[src/rtl/ysyx_22040895_muldiv_seq.sv]
// Iterative RV64M MUL/DIV/DIVU/REM/REMU sequencer that borrows the shared 64-bit ALU.
// Latency: 64 granted LOOP cycles plus one each for NEGA/NEGB/FIX; divide-by-zero and reserved ops take 1 cycle. State holds while the ALU is not granted, and valid_o holds until ready_i.
module ysyx_22040895_muldiv_seq (
    input  logic        clk,
    input  logic        rst_n,
    input  logic        valid_i,
    output logic        ready_o,
    input  logic [2:0]  op_i,
    input  logic [63:0] src1_i,
    input  logic [63:0] src2_i,
    output logic        valid_o,
    input  logic        ready_i,
    output logic [63:0] result_o,
    input  logic        flush_i,
    output logic        alu_req_o,
    input  logic        alu_gnt_i,
    output logic [3:0]  aluop_o,
    output logic [63:0] op1_o,
    output logic [63:0] op2_o,
    input  logic [63:0] alu_result_i,
    input  logic        alu_ltu_i
);
    typedef enum logic [2:0] {S_IDLE, S_NEGA, S_NEGB, S_LOOP, S_FIX, S_DONE} state_t;

    localparam logic [3:0] ALU_ADD = 4'b0000;
    localparam logic [3:0] ALU_SUB = 4'b0001;

    state_t      state_q, state_d;
    logic [5:0]  cnt_q, cnt_d;
    logic [2:0]  op_q, op_d;
    logic        sa_q, sa_d, sb_q, sb_d;
    // acc: MUL accumulator / remainder; x: multiplicand / quotient; y: multiplier / divisor
    logic [63:0] acc_q, acc_d, x_q, x_d, y_q, y_d, res_q, res_d;

    logic        in_signed, in_sa, in_sb, in_reserved;
    logic        is_mul, take, fix_needed;
    logic [63:0] shifted, div_rem_nxt, div_quo_nxt;

    assign in_signed   = op_i[2] & ~op_i[0];
    assign in_sa       = in_signed & src1_i[63];
    assign in_sb       = in_signed & src2_i[63];
    assign in_reserved = ~op_i[2] & (op_i[1:0] != 2'b00);

    assign is_mul      = (op_q == 3'b000);
    assign shifted     = {acc_q[62:0], x_q[63]};
    // A set rem[63] means the true 65-bit shifted value beats any divisor.
    assign take        = acc_q[63] | ~alu_ltu_i;
    assign div_rem_nxt = take ? alu_result_i : shifted;
    assign div_quo_nxt = {x_q[62:0], take};
    assign fix_needed  = op_q[1] ? sa_q : (sa_q ^ sb_q);

    assign ready_o  = (state_q == S_IDLE);
    assign valid_o  = (state_q == S_DONE);
    assign result_o = res_q;

    always_comb begin
        state_d   = state_q;
        cnt_d     = cnt_q;
        op_d      = op_q;
        sa_d      = sa_q;
        sb_d      = sb_q;
        acc_d     = acc_q;
        x_d       = x_q;
        y_d       = y_q;
        res_d     = res_q;
        alu_req_o = 1'b0;
        aluop_o   = ALU_ADD;
        op1_o     = 64'd0;
        op2_o     = 64'd0;
        case (state_q)
            S_IDLE: begin
                if (valid_i) begin
                    cnt_d = 6'd0;
                    op_d  = op_i;
                    sa_d  = in_sa;
                    sb_d  = in_sb;
                    acc_d = 64'd0;
                    x_d   = src1_i;
                    y_d   = src2_i;
                    if (in_reserved) begin
                        res_d   = 64'd0;
                        state_d = S_DONE;
                    end else if (op_i[2] && src2_i == 64'd0) begin
                        res_d   = op_i[1] ? src1_i : {64{1'b1}};
                        state_d = S_DONE;
                    end else if (in_sa) begin
                        state_d = S_NEGA;
                    end else if (in_sb) begin
                        state_d = S_NEGB;
                    end else begin
                        state_d = S_LOOP;
                    end
                end
            end
            S_NEGA: begin
                alu_req_o = 1'b1;
                aluop_o   = ALU_SUB;
                op2_o     = x_q;
                if (alu_gnt_i) begin
                    x_d     = alu_result_i;
                    state_d = sb_q ? S_NEGB : S_LOOP;
                end
            end
            S_NEGB: begin
                alu_req_o = 1'b1;
                aluop_o   = ALU_SUB;
                op2_o     = y_q;
                if (alu_gnt_i) begin
                    y_d     = alu_result_i;
                    state_d = S_LOOP;
                end
            end
            S_LOOP: begin
                alu_req_o = 1'b1;
                if (is_mul) begin
                    aluop_o = ALU_ADD;
                    op1_o   = acc_q;
                    op2_o   = y_q[0] ? x_q : 64'd0;
                end else begin
                    aluop_o = ALU_SUB;
                    op1_o   = shifted;
                    op2_o   = y_q;
                end
                if (alu_gnt_i) begin
                    cnt_d = cnt_q + 6'd1;
                    if (is_mul) begin
                        acc_d = alu_result_i;
                        x_d   = {x_q[62:0], 1'b0};
                        y_d   = {1'b0, y_q[63:1]};
                    end else begin
                        acc_d = div_rem_nxt;
                        x_d   = div_quo_nxt;
                    end
                    if (cnt_q == 6'd63) begin
                        if (is_mul) begin
                            res_d   = alu_result_i;
                            state_d = S_DONE;
                        end else if (fix_needed) begin
                            state_d = S_FIX;
                        end else begin
                            res_d   = op_q[1] ? div_rem_nxt : div_quo_nxt;
                            state_d = S_DONE;
                        end
                    end
                end
            end
            S_FIX: begin
                alu_req_o = 1'b1;
                aluop_o   = ALU_SUB;
                op2_o     = op_q[1] ? acc_q : x_q;
                if (alu_gnt_i) begin
                    res_d   = alu_result_i;
                    state_d = S_DONE;
                end
            end
            S_DONE: begin
                if (ready_i) state_d = S_IDLE;
            end
            default: state_d = S_IDLE;
        endcase
        if (flush_i) state_d = S_IDLE;
    end

    always_ff @(posedge clk or negedge rst_n) begin
        if (!rst_n) begin
            state_q <= S_IDLE;
            cnt_q   <= 6'd0;
            op_q    <= 3'd0;
            sa_q    <= 1'b0;
            sb_q    <= 1'b0;
            acc_q   <= 64'd0;
            x_q     <= 64'd0;
            y_q     <= 64'd0;
            res_q   <= 64'd0;
        end else begin
            state_q <= state_d;
            cnt_q   <= cnt_d;
            op_q    <= op_d;
            sa_q    <= sa_d;
            sb_q    <= sb_d;
            acc_q   <= acc_d;
            x_q     <= x_d;
            y_q     <= y_d;
            res_q   <= res_d;
        end
    end
endmodule

[config.mk]
export PLATFORM = ihp-sg13g2
export DESIGN_NAME = ysyx_22040895_muldiv_seq
export DESIGN_NICKNAME = d
export VERILOG_FILES = /design/src/rtl/ysyx_22040895_muldiv_seq.sv
export SDC_FILE = /design/constraint.sdc
export NUM_CORES = 1
export LEC_CHECK = 0
export BUFFER_PORTS_ARGS = -buffer_cell sg13g2_buf_2
export CORE_UTILIZATION = 45
export CTS_BUF_LIST = sg13g2_buf_2
export DETAILED_ROUTE_END_ITERATION = 10
export PLACE_DENSITY = 0.77
export SYNTH_ARGS = -nofsm -noshare
export SYNTH_HDL_FRONTEND = slang
export SYNTH_SLANG_ARGS = --single-unit
[constraint.sdc]
create_clock -name clk -period 1.3 [get_ports clk]
set_input_delay 0.26 -clock clk [delete_from_list [all_inputs] [get_ports clk]]
set_output_delay 0.26 -clock clk [all_outputs]
set_load 0.03 [all_outputs]
==> results of run 1 <==
-- path summary, 6_finish.rpt --
path | start | depth (start not counted) | slack [ps] | endpoint
max in group asynchronous | rst_n | 5 | 430 | x_q[61]
setup / recovery | op_q[2] | 9 | -760 | op2_o[19]
hold / removal | alu_result_i[35] | 4 | 50 | acc_q[35]
min in group asynchronous | rst_n | 2 | 340 | acc_q[13]
hold reg to reg | cnt_q[5] | 1 | 310 | cnt_q[5]
setup reg to reg | state_q[1] | 11 | -470 | result_o[34]
-- stage by stage --
step	cell area (µm²)	utilization [%]
CTS	48560	63.43
global placement	42900	56.03
detailed placement	42910	56.04
finish	51450	67.21
global route	51450	67.21
floorplan	35500	-
-- routing by layer --
| layer | track usage (%) | wire (µm) | vias to the layer above |
|---|---|---|---|
| Metal5 | 0.06290 | 379 | - |
| Metal4 | 2.313 | 15970 | 53 |
| Metal3 | 23.86 | 53450 | 2114 |
| Metal2 | 37.13 | 59200 | 11220 |
| Metal1 | - | - | 10630 |
-- worst max-delay path: stages (launching register included) --
cell,delay [ps]
dfrbpq_2,210
nor3_2,120
buf_2,110
buf_8,80
a21oi_2,100
buf_8,130
buf_8,90
a22oi_1,170
nand2_2,120
buf_8,100
-- flip-flops by register name (all words and copies together), names as in the netlist --
name	flops
op_q	3
sa_q	1
y_q	64
result_o	64
acc_q	64
sb_q	1
cnt_q	6
x_q	64
state_q	3
-- logic make-up after synthesis --
group / share of synthesized area [%]
AO/OA/AOI/OAI: 18.33
multiplexers: 12.46
other: 0.02085
buffers and inverters: 10.10
AND/OR/NAND/NOR: 21.00
XOR/XNOR: 0.08342
flip-flops: 38.01
-- cell usage in the layout, fill, tap and decap left out, types with 9 or more instances in the layout --
cell           instances
nor2_1                15
inv_2                  9
o21ai_1              282
buf_1                304
nand3_1              117
nand2b_1              97
a21oi_2               70
mux2_1               239
nand2_2              170
a21oi_1               78
buf_8                236
buf_4                 79
buf_16                70
buf_2                466
nand4_1               21
nor2b_1               67
inv_1                 93
dfrbpq_1             264
nand2_1              362
a22oi_1              216
dlygate4sd3_1        130
nor4_1                12
-- synthesized netlist by cell type (3+ instances only) --
library cell  instances
nand3_1             117
inv_1                71
a221oi_1              5
a21oi_1             148
or3_1                 3
a21o_1                5
a22oi_1             216
nor2b_1              68
nor4_1               14
buf_4                22
o21ai_1             282
nor2_1               20
mux2_1              239
nand2_1             532
buf_1               235
nand3b_1              4
nand2b_1             97
and2_1                7
nand4_1              21
dfrbpq_1            270
buf_2                70
buf_8                 8
buf_16                6
nor3_1               11
-- power groups by stage --
stage | Clock, mW | Sequential [mW] | Combinational, mW
2_1_floorplan | 0 | 18.0 | 13.3
3_3_place_gp | 0 | 17.9 | 22.2
3_5_place_dp | 0 | 18.0 | 22.8
4_1_cts | 3.83 | 17.9 | 26.6
5_1_grt | 4.26 | 18.3 | 31.4
6_report | 3.95 | 18.1 | 30.1
-- final cells by class --
type,count,share of cell area [%]
sequential,270,25.73
clock inverter,33,0.3879
timing repair buffer,1188,34.14
tie,3,0.04231
inverter,72,0.7863
clock buffer,97,1.710
multi-input combinational,1799,37.21
-- what timing repair did --
item,CTS,global route
pin swaps,93,75
hold endpoints to repair,74,80
gates resized for setup,452,173
hold buffers,69,61
gates cloned,0,0
endpoints found under the setup margin,396,404
setup buffers,44,59
==> flow_summary.json, run 1 <==
{
  "drc_errors": 0,
  "ir_drop_v": 0.02153,
  "yosys_warnings": 1,
  "cp_data_required_time_ps": 1040,
  "cts_buffers": 83,
  "netSwitchingPower_mw": 19.08,
  "status": "finished with violations",
  "fmax_ghz": 0.4843,
  "p_leak_nw": 2167,
  "crit_type": "register to output pin",
  "track_usage_pct": 15.47,
  "clkTransAtPathRegs_ps": 70,
  "drv_fanout": 1,
  "seq_area_frac_synth_pct": 38.01,
  "p_total_mw": 52.16,
  "whs_ps": 47.74,
  "start_kind": "register",
  "cp-end-kind": "output pin",
  "ctsHtreeMaxLevel": 4,
  "synth_top_cell_area_share_pct": 38.01,
  "multi_input_area_um2": 19150,
  "io_buffers": 397,
  "powerDensity_nw_per_um2": 1014,
  "min_period_ps": 2065,
  "clockPowerShare_pct": 7.6,
  "wl_um": 129000,
  "drt-initial-drc-count": 2535,
  "skew_ps": 50.01,
  "first_global_vias": 21780,
  "setup_viol_count_final": 391,
  "ys_seq_elements": 270,
  "antenna_left": 0,
  "syn_inst": 2483,
  "die_area_um2": 98050,
  "timing.final.max_slew_violations": 0,
  "rsz0062_at_grt": "true",
  "vias": 24020,
  "worstMarginPinSlew_ps": 475.4,
  "grt_pass1_wl_um": 174300,
  "drtPass1Iterations": 5,
  "grt.overflow.total": 0,
  "dp_hpwl_um": 91980,
  "cts_tree": "built",
  "p_int_mw": 33.08,
  "min_period_over_period_pct": 158.8,
  "fill_cells": 3300,
  "cts-root-buf": "buf_2",
  "pwr-share-comb_pct": 57.8,
  "wl_per_cell_um": 37.26,
  "clk_path_buf_depth": 3,
  "die_y_um": 313.1,
  "vias_per_cell": 6.937,
  "sequentialPowerShare_pct": 34.6,
  "synth.area.top_cells": "dfrbpq_1, mux2_1, nand2_1, o21ai_1, a22oi_1",
  "place.gp.congestion": 0.6035,
  "crit_fanout": 8,
  "fin_tns_setup_ps": -147210,
  "syn_area_um2": 34810,
  "synth.distinct_cells": 35,
  "place_inst": 3119,
  "p_sw_share_pct": 36.58,
  "die_w_um": 313.1,
  "nets": 3619,
  "hold_path.class": "input pin to register",
  "drive_gt1_share_pct": 32.64,
  "maxCapViolCount": 0,
  "synth.avg_cell_area_um2": 14.02,
  "cp.arrival_ps": 1800,
  "ys.flop_type": "dfrbpq_1",
  "finalHoldViolations": 0,
  "grt_max_degree": 17,
  "place_ws_ps": -856.8,
  "final.setup.worst_slack_ps": -764.9,
  "initial_core_util_pct": 45.47,
  "antenna_found_initial": 0,
  "row_count": 73,
  "cts_num_sinks": 270,
  "syn_to_final_growth_pct": 47.82,
  "relSlewSlack_pct": 81.04,
  "clk_latency_ps": 580,
  "io_pins": 401,
  "tapCellCount": 0,
  "register_area_um2": 13240,
  "core_um2": 76560,
  "yosysTopAreaCell": "dfrbpq_1",
  "n_antenna_cell": 0,
  "final_cells": 3462,
  "violations": "max-fanout violations, negative setup slack"
}
(Power assumes the default switching activity.)
==> inputs of run 2 (changes only) <==
--- a/config.mk
+++ b/config.mk
@@ -6,10 +6,12 @@
 export NUM_CORES = 1
 export LEC_CHECK = 0
 export BUFFER_PORTS_ARGS = -buffer_cell sg13g2_buf_2
-export CORE_UTILIZATION = 45
+export CELL_PAD_IN_SITES_DETAIL_PLACEMENT = 0
+export CELL_PAD_IN_SITES_GLOBAL_PLACEMENT = 1
+export CORE_UTILIZATION = 41
 export CTS_BUF_LIST = sg13g2_buf_2
 export DETAILED_ROUTE_END_ITERATION = 10
-export PLACE_DENSITY = 0.77
+export PLACE_DENSITY = 0.88
 export SYNTH_ARGS = -nofsm -noshare
 export SYNTH_HDL_FRONTEND = slang
 export SYNTH_SLANG_ARGS = --single-unit
==> flow_summary.json, run 2 (synthesis results as in run 1) <==
{
  "setup_viol_count_final": 374,
  "fin_tns_setup_ps": -154130,
  "worstMarginPinSlew_ps": 505.1,
  "die_w_um": 326.4,
  "fmax_ghz": 0.4876,
  "metal2_usage_pct": 33.36,
  "p_sw_share_pct": 35.67,
  "use_metal4_pct": 1.439,
  "cts-root-buf": "buf_2",
  "drv_fanout": 1,
  "critPathSlowestCell": "a221oi_1",
  "track_usage_pct": 13.89,
  "final_cell_mix": "buf_2, nand2_1, o21ai_1",
  "ir_drop_v": 0.02854,
  "cts_num_sinks": 270,
  "skew_ps": 39.04,
  "grt.overflow.total": 0,
  "clk_latency_ps": 560,
  "tapCellCount": 0,
  "layout_commonest_cell": "buf_2",
  "crit_fanout": 6,
  "drc_errors": 0,
  "crit_buf_inv": 12,
  "powerDensity_nw_per_um2": 994.8,
  "timing.final.max_slew_violations": 0,
  "grt_max_degree": 17,
  "antenna_left": 0,
  "place_ws_ps": -844.7,
  "cp_top_family": "buffers and inverters",
  "min_period_ps": 2051,
  "cp.arrival_ps": 2480,
  "pwr-share-comb_pct": 57.1,
  "p_leak_nw": 2559,
  "p_total_mw": 51.10,
  "core_um2": 83560,
  "die_y_um": 326.4,
  "drive_gt1_share_pct": 31.21,
  "antenna_found_initial": 1,
  "vias": 22640,
  "violations": "max-fanout violations, negative setup slack",
  "crit_chain": "buf_8 > buf_8 > buf_1 > buf_1 > buf_1 > buf_1 > buf_1 > buf_1 > buf_2 > nor2_2 > a221oi_1 > nor2_1 > or4_1 > buf_8 > buf_16 > buf_8 > mux2_1",
  "first_global_vias": 21280,
  "drt-initial-drc-count": 2291,
  "drt-metal2-wl_um": 58650,
  "p_int_mw": 32.87,
  "clk_path_buf_depth": 3,
  "cp_common_cell": "buf_1",
  "hold_path.class": "input pin to register",
  "place.gp.congestion": 0.5920,
  "wl_metal3_um": 52240,
  "cp_data_required_time_ps": 1730,
  "nets": 3612,
  "status": "finished with violations",
  "syn_to_final_growth_pct": 47.58,
  "cp-end-kind": "register",
  "start_kind": "register",
  "row_count": 76,
  "whs_ps": 92.06,
  "sequentialPowerShare_pct": 35.3,
  "ctsHtreeMaxLevel": 4,
  "clockPowerShare_pct": 7.6,
  "die_area_um2": 106500,
  "utilization_pct": 61.48,
  "clkTransAtPathRegs_ps": 60,
  "critical_path.max_stage_delay_ps": 250,
  "gr-usage-metal3_pct": 21.84,
  "crit_type": "register to register",
  "finalHoldViolations": 0,
  "io_buffers": 397,
  "initial_core_util_pct": 41.66,
  "cts_tree": "built",
  "drtPass1Iterations": 5,
  "relSlewSlack_pct": 79.85,
  "grt_pass1_wl_um": 169000,
  "io_pins": 401,
  "min_period_over_period_pct": 157.8,
  "vias_per_cell": 6.561,
  "fill_cells": 4097,
  "rsz0062_at_grt": "true",
  "dp_hpwl_um": 93640,
  "netSwitchingPower_mw": 18.23,
  "metal4_length_um": 10540,
  "globalRoute.busiestLayer": "Metal2",
  "maxCapViolCount": 0,
  "wl_um": 121900,
  "wl_per_cell_um": 35.32,
  "n_antenna_cell": 0,
  "final.setup.worst_slack_ps": -750.8,
  "cts_buffers": 84
}
-- run 2: cell types whose count changed in the layout (fill, tap and decap cells not counted), moves of 4 or more --
cell | previous run | this run
inv_2 | 9 | 4
a21oi_2 | 70 | 66
buf_8 | 236 | 250
buf_2 | 466 | 461
buf_16 | 70 | 64
nand2_1 | 362 | 395
dlygate4sd3_1 | 130 | 156
buf_4 | 79 | 69
a21oi_1 | 78 | 82
buf_1 | 304 | 277
nand2_2 | 170 | 137
-- run 2: layout make-up --
type                            count  area, µm²  area share, %
Multi-Input combinational cell   1799      19000          36.99
Timing Repair Buffer             1180      17660          34.38
Sequential cell                   270      13240          25.76
Clock buffer                       97      880.0          1.713
Inverter                           72      404.6         0.7876
Clock inverter                     30      168.7         0.3285
Tie cell                            3      21.77        0.04238
-- run 2: power groups by stage --
| stage | sequential, mW | clock [mW] | combinational, mW |
|---|---|---|---|
| final | 18.0 | 3.90 | 29.2 |
| after global routing | 18.3 | 4.24 | 30.7 |
| after CTS | 17.9 | 3.81 | 25.7 |
| after detailed placement | 18.0 | 0 | 22.6 |
| after global placement | 17.9 | 0 | 22.1 |
| after floorplan | 18.0 | 0 | 13.3 |
-- run 2: worst paths after layout --
kind	start	to	slack (ps)	cells after the start
worst max-delay path	op_q[1]	result_o[23]	-750	17
worst min-delay path	src2_i[61]	y_q[61]	90	5
worst max register to register	op_q[1]	result_o[23]	-750	17
worst min register to register	result_o[46]	result_o[46]	320	1
max in group asynchronous	rst_n	x_q[31]	480	5
min in group asynchronous	rst_n	acc_q[4]	380	2
-- run 2: metrics by stage --
step | std cells | area, µm²
4_1_cts | 3325 | 47440
6_report | 3451 | 51370
5_1_grt | 3451 | 51370
3_3_place_gp | 3104 | 42880
3_5_place_dp | 3107 | 42900
2_1_floorplan | 2485 | 35500
-- run 2: layer usage --
layer,up-vias,share of wire (%)
Metal1,10610,-
Metal2,10640,48
Metal3,1349,43
Metal4,45,8.6
Metal5,-,0.38
-- run 2: worst register-to-register path, delay by kind of cell (launching register included) --
kind,cells,stage delay [ps]
AND/OR/NAND/NOR,3,380
multiplexers,1,140
AO/OA/AOI/OAI,1,250
flip-flops,1,230
buffers and inverters,12,930
-- run 2: what timing repair did --
item | CTS | global route
endpoints found under the setup margin | 391 | 401
gates resized for setup | 319 | 271
hold buffers | 69 | 87
pin swaps | 33 | 97
setup buffers | 22 | 61
endpoints found under the hold margin | 79 | 135
==> inputs of run 3 (changes only) <==
--- a/config.mk
+++ b/config.mk
@@ -8,6 +8,7 @@
 export BUFFER_PORTS_ARGS = -buffer_cell sg13g2_buf_2
 export CELL_PAD_IN_SITES_DETAIL_PLACEMENT = 0
 export CELL_PAD_IN_SITES_GLOBAL_PLACEMENT = 1
+export CORE_MARGIN = 25
 export CORE_UTILIZATION = 41
 export CTS_BUF_LIST = sg13g2_buf_2
 export DETAILED_ROUTE_END_ITERATION = 10
==> flow_summary.json, run 3 (synthesis results as in run 1) <==
{
  "fmax_ghz": 0.4936,
  "p_int_mw": 31.72,
  "postLayoutCellArea_um2": 50190,
  "drv_fanout": 1,
  "netSwitchingPower_mw": 18.13,
  "final_cell_mix": "buf_2, nand2_1, buf_1",
  "tapCellCount": 0,
  "rr_worst_depth": 12,
  "holdPathStages": 5,
  "dp_hpwl_um": 97210,
  "wl_um": 125700,
  "grt.overflow.total": 0,
  "min_period_ps": 2026,
  "place_ws_ps": -921.8,
  "cts_tree": "built",
  "hp-start": "alu_result_i[4]",
  "drive_gt1_share_pct": 30.28,
  "p_leak_nw": 2571,
  "track_usage_pct": 13.22,
  "grt_pass1_wl_um": 175100,
  "ctsHtreeMaxLevel": 4,
  "crit_fanout": 8,
  "min_period_over_period_pct": 155.9,
  "timing.final.max_slew_violations": 0,
  "wl_per_cell_um": 36.40,
  "cp-end-kind": "output pin",
  "drt-metal2-wl_um": 60030,
  "r2r-end": "result_o[14]",
  "p_sw_share_pct": 36.37,
  "wl_metal3_um": 55010,
  "powerDensity_nw_per_um2": 993.3,
  "n_antenna_cell": 0,
  "io_pins": 401,
  "place.gp.congestion": 0.6073,
  "final.setup.worst_slack_ps": -726.1,
  "maxCapViolCount": 0,
  "layout_commonest_cell": "buf_2",
  "status": "finished with violations",
  "cts_buffers": 85,
  "clk_path_buf_depth": 3,
  "violations": "max-fanout violations, negative setup slack",
  "cp_data_required_time_ps": 1040,
  "cts_num_sinks": 270,
  "setup_viol_count_final": 375,
  "cp.arrival_ps": 1770,
  "sequentialPowerShare_pct": 36.1,
  "clockPowerShare_pct": 8.0,
  "first_global_vias": 21530,
  "dpl-instance-area_um2": 42580,
  "initial_core_util_pct": 41.66,
  "row_count": 76,
  "nets": 3609,
  "ir_drop_v": 0.02608,
  "die_w_um": 341.4,
  "antenna_found_initial": 0,
  "start_kind": "register",
  "die_area_um2": 116500,
  "antenna_left": 0,
  "skew_ps": 49.92,
  "grt_max_degree": 17,
  "pwr-share-comb_pct": 56.0,
  "drc_errors": 0,
  "vias_per_cell": 6.582,
  "vias": 22730,
  "rr_startpoint": "op_q[0]",
  "metal4_length_um": 10550,
  "worstMarginPinSlew_ps": 491.2,
  "relSlewSlack_pct": 80.41,
  "die_y_um": 341.4,
  "hold_path.class": "input pin to register",
  "finalHoldViolations": 0,
  "io_buffers": 397,
  "drtPass1Iterations": 5,
  "crit_type": "register to output pin",
  "drt-initial-drc-count": 2090,
  "hold_end": "x_q[4]",
  "clk_latency_ps": 580,
  "syn_to_final_growth_pct": 44.19,
  "cts-root-buf": "buf_2",
  "reg2reg_slack_ps": -400,
  "clkTransAtPathRegs_ps": 70,
  "rsz0062_at_grt": "true",
  "core_um2": 83560
}
## run 3: how the worst max path moves through the flow
stage / startpoint / end / slack [ps] / depth (start not counted)
floorplan: cnt_q[1] / result_o[10] / -70 / 10
global placement: src2_i[23] / result_o[59] / -860 / 10
detailed placement: src2_i[23] / result_o[34] / -920 / 10
CTS: op_q[0] / op2_o[4] / -690 / 8
global route: state_q[1] / op2_o[29] / -880 / 10
finish: op_q[0] / op2_o[43] / -730 / 8
## run 3: timing repair
| item | CTS | global route |
|---|---|---|
| resized for setup | 404 | 91 |
| pin swaps | 111 | 58 |
| setup buffers | 46 | 7 |
| hold endpoints to repair | 76 | 137 |
| hold buffers | 69 | 88 |
| cloned | 0 | 0 |
| endpoints found under the setup margin | 359 | 408 |
## run 3: through the flow
step	hold WS, ps	instances	power (mW)	setup TNS (ps)	util [%]
6_report	78.40	3454	49.85	-143440	60.06
5_1_grt	-1.900	3454	52.03	-183320	60.06
4_1_cts	8.376	3368	48.13	-144440	57.55
3_5_place_dp	296.7	3120	40.59	-106640	50.96
3_3_place_gp	285.4	3117	39.99	-95710	50.93
2_1_floorplan	269.8	2485	31.32	-4600	-
## run 3: per-layer routing
layer / part of all wire (%) / global-route usage, %
Metal2: 48 / 31.56
Metal3: 44 / 21.09
Metal4: 8.4 / 1.364
Metal5: 0.11 / 0.02046
## run 3: power by group through the flow
stage	Sequential [mW]	Combinational (mW)	Clock, mW
2_1_floorplan	18.0	13.3	0
3_3_place_gp	17.9	22.1	0
3_5_place_dp	18.0	22.6	0
4_1_cts	17.9	26.3	3.89
5_1_grt	18.2	29.5	4.33
6_report	18.0	27.9	3.98
## run 3: layout make-up
type	instances	area [µm²]
Inverter	72	399.2
Fill cell	4304	33370
Tie cell	3	21.77
Clock inverter	37	214.1
Timing Repair Buffer	1176	16450
Sequential cell	270	13240
Clock buffer	97	880.0
Multi-Input combinational cell	1799	18980
## run 3: worst max-delay path: stages (launching register included)
cell,delay [ps]
dfrbpq_2,210
nor3_2,140
a21oi_1,110
o21ai_1,150
buf_8,180
buf_2,130
nand2_1,100
nand2_2,50
buf_4,120
